<file path="config.mk">
export PLATFORM = ihp-sg13g2
export DESIGN_NAME = lut_cfg_readback
export DESIGN_NICKNAME = d
export VERILOG_FILES = /design/src/rtl/lut_cfg_pkg.sv /design/src/rtl/lut_cfg_readback_crc.sv /design/src/rtl/lut_cfg_readback.sv
export SDC_FILE = /design/constraint.sdc
export NUM_CORES = 1
export LEC_CHECK = 0
export BUFFER_PORTS_ARGS = -buffer_cell sg13g2_buf_2
export CAP_MARGIN = 15
export CORE_MARGIN = 18
export CORE_UTILIZATION = 50
export DETAILED_ROUTE_END_ITERATION = 16
export PLACE_DENSITY = 0.69
export SYNTH_ARGS = -nofsm -noshare
export SYNTH_HDL_FRONTEND = slang
export SYNTH_SLANG_ARGS = --single-unit
</file>
<file path="constraint.sdc">
create_clock -name clock -period 1.8 [get_ports clock]
set_input_delay 0.36 -clock clock [delete_from_list [all_inputs] [get_ports clock]]
set_output_delay 0.36 -clock clock [all_outputs]
set_load 0.05 [all_outputs]
</file>
<file path="src/rtl/lut_cfg_pkg.sv">
// lut_cfg_pkg
//   Constants and types shared by the configuration readback path and the
//   configuration load logic: frame header, CRC polynomial, default image
//   geometry, readback state encoding and a single-bit CRC-8 step.
package lut_cfg_pkg;

  localparam logic [7:0] CFG_HDR       = 8'hA5;
  localparam logic [7:0] CRC8_POLY     = 8'h07;
  localparam int         CRC_W         = 8;
  localparam int         DEF_WORD_W    = 33;
  localparam int         DEF_NUM_WORDS = 24;
  localparam int         DEF_ADDR_W    = 5;

  typedef enum logic [2:0] {
    ST_IDLE  = 3'd0,
    ST_HDR   = 3'd1,
    ST_FETCH = 3'd2,
    ST_WAIT  = 3'd3,
    ST_SHIFT = 3'd4,
    ST_CRC   = 3'd5,
    ST_DONE  = 3'd6
  } rb_state_t;

  // MSB-first CRC-8 update for one message bit, no reflection.
  function automatic logic [7:0] crc8_step(input logic [7:0] crc, input logic bit_in);
    logic fb;
    fb = crc[7] ^ bit_in;
    return {crc[6:0], 1'b0} ^ (fb ? CRC8_POLY : 8'h00);
  endfunction

endpackage

</file>
<file path="src/rtl/lut_cfg_readback_crc.sv">
// crc8_serial
//   Bit-serial CRC-8 (poly 0x07, init 0x00) accumulator.
// Ports
//   clock   in   rising-edge clock
//   reset   in   async active-high reset, clears crc
//   clear   in   synchronous clear to init value
//   en      in   fold bit_in into the CRC this cycle
//   bit_in  in   message bit
//   crc     out  current CRC value
module crc8_serial
  import lut_cfg_pkg::*;
(
  input  logic       clock,
  input  logic       reset,
  input  logic       clear,
  input  logic       en,
  input  logic       bit_in,
  output logic [7:0] crc
);

  always_ff @(posedge clock or posedge reset) begin
    if (reset) begin
      crc <= 8'h00;
    end else if (clear) begin
      crc <= 8'h00;
    end else if (en) begin
      crc <= crc8_step(crc, bit_in);
    end
  end

endmodule

</file>
<file path="src/rtl/lut_cfg_readback.sv">
// lut_cfg_readback
//   Reads the configuration image out of the config store and streams it as a
//   framed serial bitstream: header 0xA5, NUM_WORDS words MSB first, CRC-8 over
//   the payload. Bits move on serial_valid && serial_ready.
// Ports
//   clock         in   rising-edge clock
//   reset         in   async active-high reset
//   start         in   one-cycle frame request (ignored while busy)
//   busy          out  frame in progress
//   done          out  one-cycle pulse after last CRC bit transfers
//   mem_rd_en     out  config store read strobe
//   mem_addr      out  config store read address
//   mem_rdata     in   read data, valid one cycle after mem_rd_en
//   serial_out    out  current stream bit
//   serial_valid  out  serial_out holds a valid bit
//   serial_ready  in   sink accepts the bit
//
// state    | meaning
// ---------+-------------------------------------------------
// ST_IDLE  | waiting for start
// ST_HDR   | shifting the 8 header bits
// ST_FETCH | read strobe for word word_idx
// ST_WAIT  | store data arrives, loaded into shift register
// ST_SHIFT | shifting WORD_W payload bits, CRC accumulating
// ST_CRC   | shifting the 8 CRC bits
// ST_DONE  | done pulse, back to idle
module lut_cfg_readback
  import lut_cfg_pkg::*;
#(
  parameter int NUM_WORDS = DEF_NUM_WORDS,
  parameter int WORD_W    = DEF_WORD_W,
  parameter int ADDR_W    = DEF_ADDR_W
) (
  input  logic              clock,
  input  logic              reset,
  input  logic              start,
  output logic              busy,
  output logic              done,
  output logic              mem_rd_en,
  output logic [ADDR_W-1:0] mem_addr,
  input  logic [WORD_W-1:0] mem_rdata,
  output logic              serial_out,
  output logic              serial_valid,
  input  logic              serial_ready
);

  localparam int CNT_W = $clog2(WORD_W + 1);

  rb_state_t         state, state_nx;
  logic [CNT_W-1:0]  bit_cnt;
  logic [WORD_W-1:0] shreg;
  logic [ADDR_W-1:0] word_idx;
  logic [7:0]        crc_val;
  logic [2:0]        byte_idx;
  logic              xfer;
  logic              last_bit;
  logic              last_word;
  logic              crc_clr;
  logic              crc_en;

  // bit_cnt counts down the bits still to send in the current field.
  assign xfer      = serial_valid & serial_ready;
  assign last_bit  = (bit_cnt == CNT_W'(1));
  assign last_word = (word_idx == ADDR_W'(NUM_WORDS - 1));
  assign byte_idx  = 3'(bit_cnt - CNT_W'(1));
  assign mem_addr  = word_idx;

  always_ff @(posedge clock or posedge reset) begin
    if (reset) begin
      state <= ST_IDLE;
    end else begin
      state <= state_nx;
    end
  end

  always_comb begin
    state_nx     = state;
    busy         = 1'b0;
    done         = 1'b0;
    mem_rd_en    = 1'b0;
    serial_valid = 1'b0;
    serial_out   = 1'b0;
    crc_clr      = 1'b0;
    crc_en       = 1'b0;
    case (state)
      ST_IDLE: begin
        if (start) begin
          crc_clr  = 1'b1;
          state_nx = ST_HDR;
        end
      end
      ST_HDR: begin
        busy         = 1'b1;
        serial_valid = 1'b1;
        serial_out   = CFG_HDR[byte_idx];
        if (xfer && last_bit) state_nx = ST_FETCH;
      end
      ST_FETCH: begin
        busy      = 1'b1;
        mem_rd_en = 1'b1;
        state_nx  = ST_WAIT;
      end
      ST_WAIT: begin
        busy     = 1'b1;
        state_nx = ST_SHIFT;
      end
      ST_SHIFT: begin
        busy         = 1'b1;
        serial_valid = 1'b1;
        serial_out   = shreg[WORD_W-1];
        crc_en       = xfer;
        if (xfer && last_bit) state_nx = last_word ? ST_CRC : ST_FETCH;
      end
      ST_CRC: begin
        busy         = 1'b1;
        serial_valid = 1'b1;
        serial_out   = crc_val[byte_idx];
        if (xfer && last_bit) state_nx = ST_DONE;
      end
      ST_DONE: begin
        done     = 1'b1;
        state_nx = ST_IDLE;
      end
      default: state_nx = ST_IDLE;
    endcase
  end

  always_ff @(posedge clock or posedge reset) begin
    if (reset) begin
      bit_cnt  <= '0;
      shreg    <= '0;
      word_idx <= '0;
    end else begin
      case (state)
        ST_IDLE: begin
          if (start) begin
            word_idx <= '0;
            bit_cnt  <= CNT_W'(CRC_W);
          end
        end
        ST_HDR, ST_CRC: begin
          if (xfer) bit_cnt <= bit_cnt - CNT_W'(1);
        end
        ST_WAIT: begin
          shreg   <= mem_rdata;
          bit_cnt <= CNT_W'(WORD_W);
        end
        ST_SHIFT: begin
          if (xfer) begin
            shreg <= {shreg[WORD_W-2:0], 1'b0};
            if (last_bit) begin
              // The index parks on the last word so mem_addr holds it while idle.
              if (!last_word) word_idx <= word_idx + ADDR_W'(1);
              bit_cnt <= CNT_W'(CRC_W);
            end else begin
              bit_cnt <= bit_cnt - CNT_W'(1);
            end
          end
        end
        default: ;
      endcase
    end
  end

  // The CRC is sampled only in ST_CRC, after the last payload bit has been folded in.
  crc8_serial u_crc (
    .clock  (clock),
    .reset  (reset),
    .clear  (crc_clr),
    .en     (crc_en),
    .bit_in (shreg[WORD_W-1]),
    .crc    (crc_val)
  );

endmodule
</file>
==> results.txt, run 1 <==
Internal power: 3.57 mW
Crit path cell chain: buf_1, nor2_1, nor2_1, a22oi_1, a221oi_1, o21ai_1, buf_2
Critical path class: reg2out
Num CTS Buffers: 9
Via/cell ratio: 6.17
Distinct cells, synth: 29
Max VDD drop: 0.00953 V
Net load switching power: 1.29 mW
DRT iter0 DRCs: 124
CTS tree: built
Chip Height: 139 µm
Core region area: 10500 µm²
DRC: 0
First-pass GRT wire length: 14300 µm
Final setup violation count: 0
Pwr/cell area: 816 nW/µm²
Cells after Synth: 280
Row Count: 27
Syn Nets: 317
Final std cells w/o fill: 351
Worst setup EP type: output pin
Final WS setup: 0.154 ns
Fin util: 0.568
Fin. Hold Viols: 0
Slew Viols, Final: 0
Avg Inst Size Synth: 19.1 µm²
Remaining antenna violation count: 0
Worst-margin pin slew: 0.404 ns
Slew Limit Headroom: 0.839
Die X: 139 µm
Routability cong.: 0.505
Layout cell share with drive strength beyond 1: 0.165
Sw frac: 0.265
Max_cap viols: 0
Post-cts resize count: 0
Worst endpoint required time: 1.44 ns
Clock Power Share: 0.089
Number of global-route vias before repair: 2362
Initial Util: 0.510
Final WL: 8550 µm
Critical Path AT: 1.29 ns
Status: finished clean
Max-fanout violation count: 0
Number of primary I/O pins: 47
GR Overflow Total: 0
Clock transition at path regs: 0.05 ns
Critical Path Source Type: flip-flop
Tap Cells: 0
Final setup TNS: 0 ns
Largest stage delay, worst path: 0.24 ns
Hold buffer count at CTS: 0
Seq/Total Area, Yosys: 0.504
YS warnings: 1
Antenna diodes: 0
Crit path top cell by count: nor2_1
Clock sinks: 55
Post-Place Cells: 341
Clock root cell: buf_4
Ys flop type: dfrbpq_1
H-tree levels: 3
CP Max Fanout: 8
Nets@finish: 389
Seq cells post-synth: 55
Detailed-placement wirelength estimate: 6720 µm
Initial antenna violation count: 0
Clock buffer depth: 2
HP Class: reg2reg
PortBufs: 46
WL/cell: 24.4 µm
Placement Setup Slack: 0.381 ns
# Post-CTS Setup Buffers: 0
Combinational Power Share: 0.369
Vias after detailed routing: 2166
Layout area overhead: 11.4%
Largest net degree at the start of global routing: 9
CP max stage cell: dfrbpq_1
Leakage power: 316 nW
GRT Util Overall: 0.0641
Min Tclk post-route: 1.65 ns
Period Utilization, post-route: 0.915
Mapped cell area: 5350 µm²
DRT Pass-1 Iters: 5
Seq pwr share: 0.542
Max Fclk: 607 MHz
Die area: 19400 µm²
RSZ-0062 raised after global routing: no
Hold WS: 0.298 ns
Clock Latency Late Sink: 0.23 ns
Setup Skew: 0.00601 ns
per-layer routing:
metal	vias to the layer above	track usage	routed length, µm
Metal4	0	0	228
Metal1	1180	-	-
Metal5	-	0	0
Metal3	39	0.111	4210
Metal2	947	0.149	4120
worst max-delay path, delay by kind of cell (launching register included):
family                 cells  cell delay, ns
AOI/OAI and AO/OA          3            0.25
and+or+nand+nor            2            0.21
buffers and inverters      2            0.34
DFF                        1            0.24
flip-flops by register name, summed over array words and instances, names as in the netlist:
| signal | flops |
|---|---|
| u_crc.crc | 8 |
| mem_addr | 5 |
| state | 3 |
| bit_cnt | 6 |
| shreg | 33 |
final cells by class:
cell class	instances	area (µm²)
Fill cell	569	4530
Sequential cell	55	2690
Multi-Input combinational cell	192	2390
Timing Repair Buffer	75	630
Clock buffer	9	131
Inverter	19	103
Clock inverter	1	5.44
power groups by stage:
stage | Clock (mW) | Combinational [mW] | Sequential, mW
after floorplan | 0 | 1.53 | 2.59
after global placement | 0 | 1.76 | 2.66
after detailed placement | 0 | 1.80 | 2.66
after CTS | 0.449 | 1.80 | 2.64
after global routing | 0.487 | 2.00 | 2.69
final | 0.433 | 1.79 | 2.63
cell usage in the layout, fill, tap and decap left out:
cell | synthesis | layout
mux2_1 | 62 | 62
a21oi_1 | 9 | 9
buf_4 | 5 | 9
nor3_1 | 9 | 9
xnor2_1 | 4 | 4
nor4_1 | 1 | 1
o21ai_1 | 18 | 18
inv_1 | 19 | 20
and2_1 | 3 | 3
and3_1 | 3 | 3
a21oi_2 | 1 | 1
and4_1 | 1 | 1
nand3b_1 | 2 | 2
nor2b_1 | 6 | 6
nand2b_1 | 4 | 4
a221oi_1 | 6 | 6
buf_2 | 2 | 47
nand4_1 | 2 | 2
dfrbpq_1 | 55 | 55
xor2_1 | 2 | 2
a22oi_1 | 10 | 10
a21o_1 | 2 | 2
buf_1 | 6 | 28
nor2_1 | 16 | 16
nand2_1 | 13 | 13
or2_1 | 7 | 7
nand3_1 | 10 | 10
nor4_2 | 1 | 1
worst paths after layout:
| path | startpoint | endpoint | slack (ns) | cells after the start |
|---|---|---|---|---|
| max in group asynchronous | reset | u_crc.crc[5]$_DFFE_PP0P_ | 0.91 | 4 |
| hold reg to reg | shreg[1]$_DFFE_PP0P_ | shreg[1]$_DFFE_PP0P_ | 0.30 | 2 |
| setup / recovery | bit_cnt[0]$_DFFE_PP0P_ | serial_out | 0.15 | 7 |
| min in group asynchronous | reset | shreg[17]$_DFFE_PP0P_ | 0.37 | 2 |
| hold / removal | shreg[1]$_DFFE_PP0P_ | shreg[1]$_DFFE_PP0P_ | 0.30 | 2 |
| setup reg to reg | state[0]$_DFFE_PP0P_ | shreg[21]$_DFFE_PP0P_ | 0.46 | 5 |
cell families after synthesis:
group           share of synthesized area
flops                               0.504
compound gates                     0.0899
mux                                 0.210
xor+xnor                           0.0163
simple gates                        0.130
buf+inv                            0.0489
Yosys cell counts, types with 4 or more instances:
master / instances / share of area
buf_1: 6 / 0.0081
o21ai_1: 18 / 0.031
dfrbpq_1: 55 / 0.50
a221oi_1: 6 / 0.016
inv_1: 19 / 0.019
nor2b_1: 6 / 0.010
nand2_1: 13 / 0.018
or2_1: 7 / 0.012
xnor2_1: 4 / 0.011
a21oi_1: 9 / 0.015
buf_4: 5 / 0.014
a22oi_1: 10 / 0.020
nand3_1: 10 / 0.017
mux2_1: 62 / 0.21
nor3_1: 9 / 0.015
nand2b_1: 4 / 0.0068
nor2_1: 16 / 0.022
metrics by stage:
stage          power (mW)  instance area, µm²
4_1_cts              4.89                5950
6_report             4.86                5950
5_1_grt              5.18                5950
2_1_floorplan        4.12                5350
3_3_place_gp         4.42                5820
3_5_place_dp         4.46                5820
(Power assumes the default switching activity.)
==> run 2, diff against run 1 <==
--- a/config.mk
+++ b/config.mk
@@ -5,12 +5,15 @@
 export SDC_FILE = /design/constraint.sdc
 export NUM_CORES = 1
 export LEC_CHECK = 0
+export ABC_AREA = 1
 export BUFFER_PORTS_ARGS = -buffer_cell sg13g2_buf_2
 export CAP_MARGIN = 15
+export CELL_PAD_IN_SITES_DETAIL_PLACEMENT = 1
+export CELL_PAD_IN_SITES_GLOBAL_PLACEMENT = 1
 export CORE_MARGIN = 18
-export CORE_UTILIZATION = 50
+export CORE_UTILIZATION = 45
 export DETAILED_ROUTE_END_ITERATION = 16
-export PLACE_DENSITY = 0.69
+export PLACE_DENSITY = 0.77
 export SYNTH_ARGS = -nofsm -noshare
 export SYNTH_HDL_FRONTEND = slang
 export SYNTH_SLANG_ARGS = --single-unit
==> results.txt, run 2 <==
GRT Util Overall: 0.0715 (was 0.0641)
Via/cell ratio: 5.70 (was 6.17)
Slew Limit Headroom: 0.893 (was 0.839)
R2R Path Start: state[1]$_DFFE_PP0P_ (was state[0]$_DFFE_PP0P_)
Period Utilization, post-route: 0.898 (was 0.915)
Metal3 wire length: 4480 µm (was 4210 µm)
Syn Nets: 420 (was 317)
Crit path capture: serial_out (unchanged)
Most frequent cells after synthesis: nand2_1, dfrbpq_1, o21ai_1 (was mux2_1, dfrbpq_1, inv_1)
Max VDD drop: 0.00616 V (was 0.00953 V)
Detailed-routing wirelength on Metal2: 6320 µm (was 4120 µm)
Nets@finish: 493 (was 389)
RSZ-0062 raised after global routing: no (unchanged)
Seq/Total Area, Yosys: 0.471 (was 0.504)
Cells after Synth: 383 (was 280)
Post-cts resize count: 0 (unchanged)
Layout area overhead: 9.56% (was 11.4%)
Worst endpoint required time: 1.44 ns (about the same)
Fillers: 875 (was 569)
Post-synthesis mux area share: 0 (was 0.210)
Clock sinks: 55 (unchanged)
Mapped cell area: 5720 µm² (was 5350 µm²)
R2r setup slk: 0.30 ns (was 0.46 ns)
Hold buffer count at CTS: 0 (unchanged)
Clock transition at path regs: 0.05 ns (about the same)
HP Class: in2reg (was reg2reg)
Number of global-route vias before repair: 2960 (was 2362)
Most frequent cells in the layout: nand2_1, dfrbpq_1, buf_2 (was mux2_1, dfrbpq_1, buf_2)
Distinct cells, synth: 22 (was 29)
Clock Latency Late Sink: 0.24 ns (was 0.23 ns)
Leakage power: 362 nW (was 316 nW)
PortBufs: 46 (unchanged)
Final setup TNS: 0 ns (unchanged)
Reg2reg end: shreg[10]$_DFFE_PP0P_ (was shreg[21]$_DFFE_PP0P_)
YS warnings: 1 (unchanged)
Initial Util: 0.464 (was 0.510)
Seq pwr share: 0.575 (was 0.542)
Clock buffer depth: 2 (unchanged)
Core region area: 12300 µm² (was 10500 µm²)
Multi-input gate area: 2600 µm² (was 2390 µm²)
Die X: 149 µm (was 139 µm)
Net load switching power: 1.29 mW (about the same)
Top-area cell type share of the netlist area: 0.471 (was 0.504)
Vias after detailed routing: 2595 (was 2166)
Register area: 2690 µm² (unchanged)
Clock root cell: buf_4 (unchanged)
Remaining antenna violation count: 0 (unchanged)
Initial antenna violation count: 0 (unchanged)
Chip Height: 149 µm (was 139 µm)
Largest net degree at the start of global routing: 9 (unchanged)
Max FFs per register: 33 (unchanged)
Critical Path Source: bit_cnt[0]$_DFFE_PP0P_ (unchanged)
DRC: 0 (unchanged)
Die area: 22100 µm² (was 19400 µm²)
Final WL: 10800 µm (was 8550 µm)
Number of primary I/O pins: 47 (unchanged)
Critical path class: reg2out (unchanged)
Sw frac: 0.300 (was 0.265)
CTS tree: built (unchanged)
Fin. Hold Viols: 0 (unchanged)
Detailed-placement wirelength estimate: 8540 µm (was 6720 µm)
Critical Path Source Type: flip-flop (unchanged)
Slew Viols, Final: 0 (unchanged)
Max-fanout violation count: 0 (unchanged)
Most frequent cell after synthesis: nand2_1 (was mux2_1)
Internal power: 3.00 mW (was 3.57 mW)
Hold path start: mem_rdata[0] (was shreg[1]$_DFFE_PP0P_)
Largest Register: shreg (unchanged)
Tot Pwr: 4.29 mW (was 4.86 mW)
Min Tclk post-route: 1.62 ns (was 1.65 ns)
Biggest area consumer among synthesized cells: dfrbpq_1 (unchanged)
R2R cell count: 10 (was 5)
Tap Cells: 0 (unchanged)
Combinational Power Share: 0.320 (was 0.369)
Compound-Gate Fraction of Synth Area: 0.150 (was 0.0899)
Final setup violation count: 0 (unchanged)
Max_cap viols: 0 (unchanged)
Clock Power Share: 0.105 (was 0.089)
CP Max Fanout: 7 (was 8)
Main combinational cell family by area after synthesis: simple AND/OR/NAND/NOR gates (was multiplexers)
Ys flop type: dfrbpq_1 (unchanged)
Commonest non-fill, non-tap cell in the layout: nand2_1 (was mux2_1)
Status: finished clean (unchanged)
First-pass GRT wire length: 18000 µm (was 14300 µm)
Worst setup EP type: output pin (unchanged)
Synth area leaders: dfrbpq_1, nand2_1, o21ai_1 (was dfrbpq_1, mux2_1, o21ai_1)
DRT iter0 DRCs: 119 (was 124)
# Post-CTS Setup Buffers: 0 (unchanged)
Simple logic cell fraction of the synthesized area: 0.292 (was 0.130)
Antenna diodes: 0 (unchanged)
DRT Pass-1 Iters: 4 (was 5)
Avg Inst Size Synth: 14.9 µm² (was 19.1 µm²)
Layout cell share with drive strength beyond 1: 0.237 (was 0.165)
Max Fclk: 619 MHz (was 607 MHz)
H-tree levels: 3 (unchanged)
WL/cell: 23.8 µm (was 24.4 µm)
Critical Path AT: 1.26 ns (was 1.29 ns)
Num CTS Buffers: 9 (unchanged)
GR Overflow Total: 0 (unchanged)
XOR/XNOR Fraction of Synth Area: 0.0127 (was 0.0163)
Row Count: 29 (was 27)
Worst-margin pin slew: 0.268 ns (was 0.404 ns)
Pwr/cell area: 685 nW/µm² (was 816 nW/µm²)
Routability cong.: 0.507 (was 0.505)
Leading registers by flop count: shreg: 33 flops, u_crc.crc: 8 flops, bit_cnt: 6 flops (unchanged)
Setup Skew: 0.00547 ns (was 0.00601 ns)
Seq cells post-synth: 55 (unchanged)
Metal4 routed WL: 23 µm (was 228 µm)
[run 2: layer usage]
layer,global-route usage,up-vias,part of all wire
Metal1,-,1426,-
Metal2,0.190,1159,0.58
Metal3,0.106,10,0.41
Metal4,0,0,0.0021
Metal5,0,-,0
[run 2: cell type report]
| class | count | share of cell area |
|---|---|---|
| Sequential cell | 55 | 0.430 |
| Multi-Input combinational cell | 288 | 0.415 |
| Timing Repair Buffer | 77 | 0.108 |
| Inverter | 25 | 0.0243 |
| Clock buffer | 9 | 0.0209 |
| Clock inverter | 1 | 0.000869 |
[run 2: cell families (layout without fill, tap and decap cells)]
kind of cell	after synthesis	in the layout
XOR/XNOR	5	5
buffers and inverters	40	112
AO/OA/AOI/OAI	82	82
AND/OR/NAND/NOR	201	201
flip-flops	55	55
[run 2: power groups by stage]
stage / Combinational (mW) / Sequential, mW / Clock [mW]
floorplan: 1.15 / 2.43 / 0
global placement: 1.32 / 2.47 / 0
detailed placement: 1.38 / 2.48 / 0
CTS: 1.39 / 2.47 / 0.463
global route: 1.56 / 2.50 / 0.506
finish: 1.37 / 2.46 / 0.449
[run 2: worst max-delay path, cell delays in order (launching register included)]
cell and delay, ns:
dfrbpq_1 0.27, inv_1 0.14, nor2_1 0.17, nand2_1 0.08
nand2_1 0.04, nor2_1 0.04, nand2_1 0.04, nand3_1 0.07
nand2_1 0.04, buf_2 0.15
[run 2: worst min-delay path by stage]
stage | end | slack [ns] | cells after the start
2_1_floorplan | u_crc.crc[3]$_DFFE_PP0P_ | 0.28 | 2
3_3_place_gp | shreg[29]$_DFFE_PP0P_ | 0.29 | 2
3_5_place_dp | shreg[13]$_DFFE_PP0P_ | 0.29 | 2
4_1_cts | shreg[0]$_DFFE_PP0P_ | 0.29 | 3
5_1_grt | shreg[0]$_DFFE_PP0P_ | 0.30 | 3
6_report | shreg[0]$_DFFE_PP0P_ | 0.30 | 3
[run 2: through the flow]
step | hold WS (ns) | instances | setup slack [ns] | utilization | instance area [µm²]
final | 0.300 | 455 | 0.184 | 0.509 | 6260
after global routing | 0.301 | 455 | 0.0270 | 0.509 | 6260
after CTS | 0.295 | 455 | 0.0932 | 0.508 | 6260
after detailed placement | 0.295 | 445 | 0.327 | 0.497 | 6120
after global placement | 0.290 | 445 | 0.413 | 0.497 | 6120
after floorplan | 0.278 | 383 | 0.269 | - | 5720
==> run 3, diff against run 2 <==
--- a/config.mk
+++ b/config.mk
@@ -5,15 +5,14 @@
 export SDC_FILE = /design/constraint.sdc
 export NUM_CORES = 1
 export LEC_CHECK = 0
-export ABC_AREA = 1
 export BUFFER_PORTS_ARGS = -buffer_cell sg13g2_buf_2
 export CAP_MARGIN = 15
 export CELL_PAD_IN_SITES_DETAIL_PLACEMENT = 1
 export CELL_PAD_IN_SITES_GLOBAL_PLACEMENT = 1
 export CORE_MARGIN = 18
-export CORE_UTILIZATION = 45
+export CORE_UTILIZATION = 50
 export DETAILED_ROUTE_END_ITERATION = 16
-export PLACE_DENSITY = 0.77
+export PLACE_DENSITY = 0.83
 export SYNTH_ARGS = -nofsm -noshare
 export SYNTH_HDL_FRONTEND = slang
 export SYNTH_SLANG_ARGS = --single-unit
==> constraint.sdc (replaced) <==
create_clock -name clock -period 1.9 [get_ports clock]
set_input_delay 0.38 -clock clock [delete_from_list [all_inputs] [get_ports clock]]
set_output_delay 0.38 -clock clock [all_outputs]
set_load 0.05 [all_outputs]
==> results.txt, run 3 (synthesized netlist as in run 1, its figures left out) <==
Largest stage delay, worst path: 0.22 ns (was 0.27 ns)
Combinational Power Share: 0.375 (was 0.320)
Fillers: 692 (was 875)
Uppermost layer routed: Metal4 (unchanged)
Initial antenna violation count: 0 (unchanged)
PortBufs: 46 (unchanged)
Final setup violation count: 0 (unchanged)
Min Tclk post-route: 1.63 ns
GR Overflow Total: 0 (unchanged)
Max VDD drop: 0.00509 V (was 0.00616 V)
Leading registers by flop count: shreg: 33 flops, u_crc.crc: 8 flops, bit_cnt: 6 flops (unchanged)
Critical Path Source Type: flip-flop (unchanged)
Final WL: 9610 µm (was 10800 µm)
Leakage power: 277 nW (was 362 nW)
Commonest non-fill, non-tap cell in the layout: mux2_1 (was nand2_1)
Hold buffer count at CTS: 0 (unchanged)
Detailed-routing wirelength on Metal2: 5140 µm (was 6320 µm)
Die X: 139 µm (was 149 µm)
Multi-input gate area: 2390 µm² (was 2600 µm²)
Core region area: 10500 µm² (was 12300 µm²)
Layout cell share with drive strength beyond 1: 0.161 (was 0.237)
Routability cong.: 0.504 (was 0.507)
Antenna diodes: 0 (unchanged)
Via/cell ratio: 6.26 (was 5.70)
Most frequent cells in the layout: mux2_1, dfrbpq_1, buf_2 (was nand2_1, dfrbpq_1, buf_2)
Post-cts resize count: 0 (unchanged)
DRT iter0 DRCs: 112 (was 119)
CP Max Fanout: 6 (was 7)
Row Count: 27 (was 29)
Crit path cell chain: buf_1, nor2b_1, nand4_1, o21ai_1, buf_2 (was inv_1, nor2_1, nand2_1, nand2_1, nor2_1, nand2_1, nand3_1, nand2_1, buf_2)
Sw frac: 0.272 (was 0.300)
DRT Pass-1 Iters: 4 (unchanged)
Final std cells w/o fill: 355 (was 455)
Tap Cells: 0 (unchanged)
Final setup TNS: 0 ns (unchanged)
Clock buffer depth: 2 (unchanged)
Nets@finish: 393 (was 493)
Max-fanout violation count: 0 (unchanged)
Max FFs per register: 33 (unchanged)
Slew Limit Headroom: 0.841 (was 0.893)
Register area: 2690 µm² (unchanged)
Number of primary I/O pins: 47 (unchanged)
Slew Viols, Final: 0 (unchanged)
GRT Util Overall: 0.0710 (was 0.0715)
Die area: 19400 µm² (was 22100 µm²)
DRC: 0 (unchanged)
Num CTS Buffers: 9 (unchanged)
Chip Height: 139 µm (was 149 µm)
# Post-CTS Setup Buffers: 0 (unchanged)
Clock sinks: 55 (unchanged)
Metal4 routed WL: 86 µm (was 23 µm)
Max_cap viols: 0 (unchanged)
Clock Latency Late Sink: 0.24 ns (about the same)
Worst-margin pin slew: 0.397 ns (was 0.268 ns)
Status: finished clean (unchanged)
Post-Place Cells: 345 (was 445)
Detailed-placement wirelength estimate: 7690 µm (was 8540 µm)
Clock root cell: buf_4 (unchanged)
Critical path class: reg2out (unchanged)
Vias after detailed routing: 2223 (was 2595)
Clock Power Share: 0.089 (was 0.105)
Top delay family on crit path: simple AND/OR/NAND/NOR gates (unchanged)
Remaining antenna violation count: 0 (unchanged)
Seq pwr share: 0.536 (was 0.575)
Layout area overhead: 11.9% (was 9.56%)
Largest Register: shreg (unchanged)
CTS tree: built (unchanged)
Period Utilization, post-route: 0.856
Number of global-route vias before repair: 2436 (was 2960)
Setup Skew: 0.00537 ns (was 0.00547 ns)
Pwr/cell area: 778 nW/µm² (was 685 nW/µm²)
Initial Util: 0.510 (was 0.464)
H-tree levels: 3 (unchanged)
RSZ-0062 raised after global routing: no (unchanged)
Fin. Hold Viols: 0 (unchanged)
Internal power: 3.39 mW (was 3.00 mW)
Largest net degree at the start of global routing: 9 (unchanged)
Worst endpoint required time: 1.52 ns (was 1.44 ns)
HP Class: reg2reg (was in2reg)
Clock transition at path regs: 0.05 ns (about the same)
Worst setup EP type: output pin (unchanged)
Metal3 wire length: 4380 µm (was 4480 µm)
Max Fclk: 615 MHz
CP Buf/Inv Count: 2 (unchanged)
Net load switching power: 1.27 mW (was 1.29 mW)
WL/cell: 27.1 µm (was 23.8 µm)
First-pass GRT wire length: 15500 µm (was 18000 µm)
Critical Path AT: 1.25 ns (was 1.26 ns)
CP max stage cell: dfrbpq_1 (unchanged)
-- run 3: changes by cell type in the layout (fill, tap and decap cells not counted), sizes merged, moves of 7 or more --
cell,previous run,this run
nor2,58,16
a22oi,1,10
a21oi,37,10
o21ai,44,18
nand2b,34,4
mux2,0,62
nand3,18,10
nand2,79,13
or2,0,7
-- run 3: per-layer routing --
layer	global-route usage	vias up
Metal5	0	-
Metal4	0	0
Metal3	0.110	17
Metal2	0.183	1023
Metal1	-	1183
-- run 3: through the flow --
step           worst slack, ns  power, mW  utilization  cell area [µm²]  hold WS (ns)
2_1_floorplan            0.349       3.90            -             5350         0.262
3_3_place_gp             0.455       4.20        0.557             5840         0.277
3_5_place_dp             0.459       4.27        0.557             5840         0.300
4_1_cts                  0.256       4.68        0.570             5980         0.315
5_1_grt                  0.164       4.93        0.570             5980         0.335
6_report                 0.274       4.65        0.570             5980         0.311
-- run 3: final cells by class --
type / instances / area share
multi-input cells: 192 / 0.400
clock buffers: 9 / 0.0218
clock inverters: 1 / 0.000910
inverters: 19 / 0.0173
flip-flops and latches: 55 / 0.451
repair buffers: 79 / 0.110
-- run 3: power by group through the flow --
stage,sequential [mW],combinational (mW),clock (mW)
after floorplan,2.46,1.45,0
final,2.49,1.75,0.414
after CTS,2.50,1.75,0.425
after global routing,2.55,1.92,0.465
after global placement,2.51,1.69,0
after detailed placement,2.52,1.75,0
-- run 3: worst reg2reg max path: cells and delay by family (launching register included) --
family / cells / stage delay, ns
mux: 2 / 0.28
buf+inv: 3 / 0.58
simple gates: 1 / 0.18
flops: 1 / 0.25
-- run 3: worst paths after layout --
check                                             from                endpoint  slack, ns  cells past startpoint
min in group asynchronous                        reset   shreg[14]$_DFFE_PP0P_       0.46                      2
worst max-delay path              state[1]$_DFFE_PP0P_              serial_out       0.27                      5
max in group asynchronous                        reset   shreg[10]$_DFFE_PP0P_       0.95                      4
worst max register to register    state[2]$_DFFE_PP0P_    shreg[5]$_DFFE_PP0P_       0.49                      6
worst min-delay path            bit_cnt[4]$_DFFE_PP0P_  bit_cnt[4]$_DFFE_PP0P_       0.31                      2
worst min register to register  bit_cnt[4]$_DFFE_PP0P_  bit_cnt[4]$_DFFE_PP0P_       0.31                      2
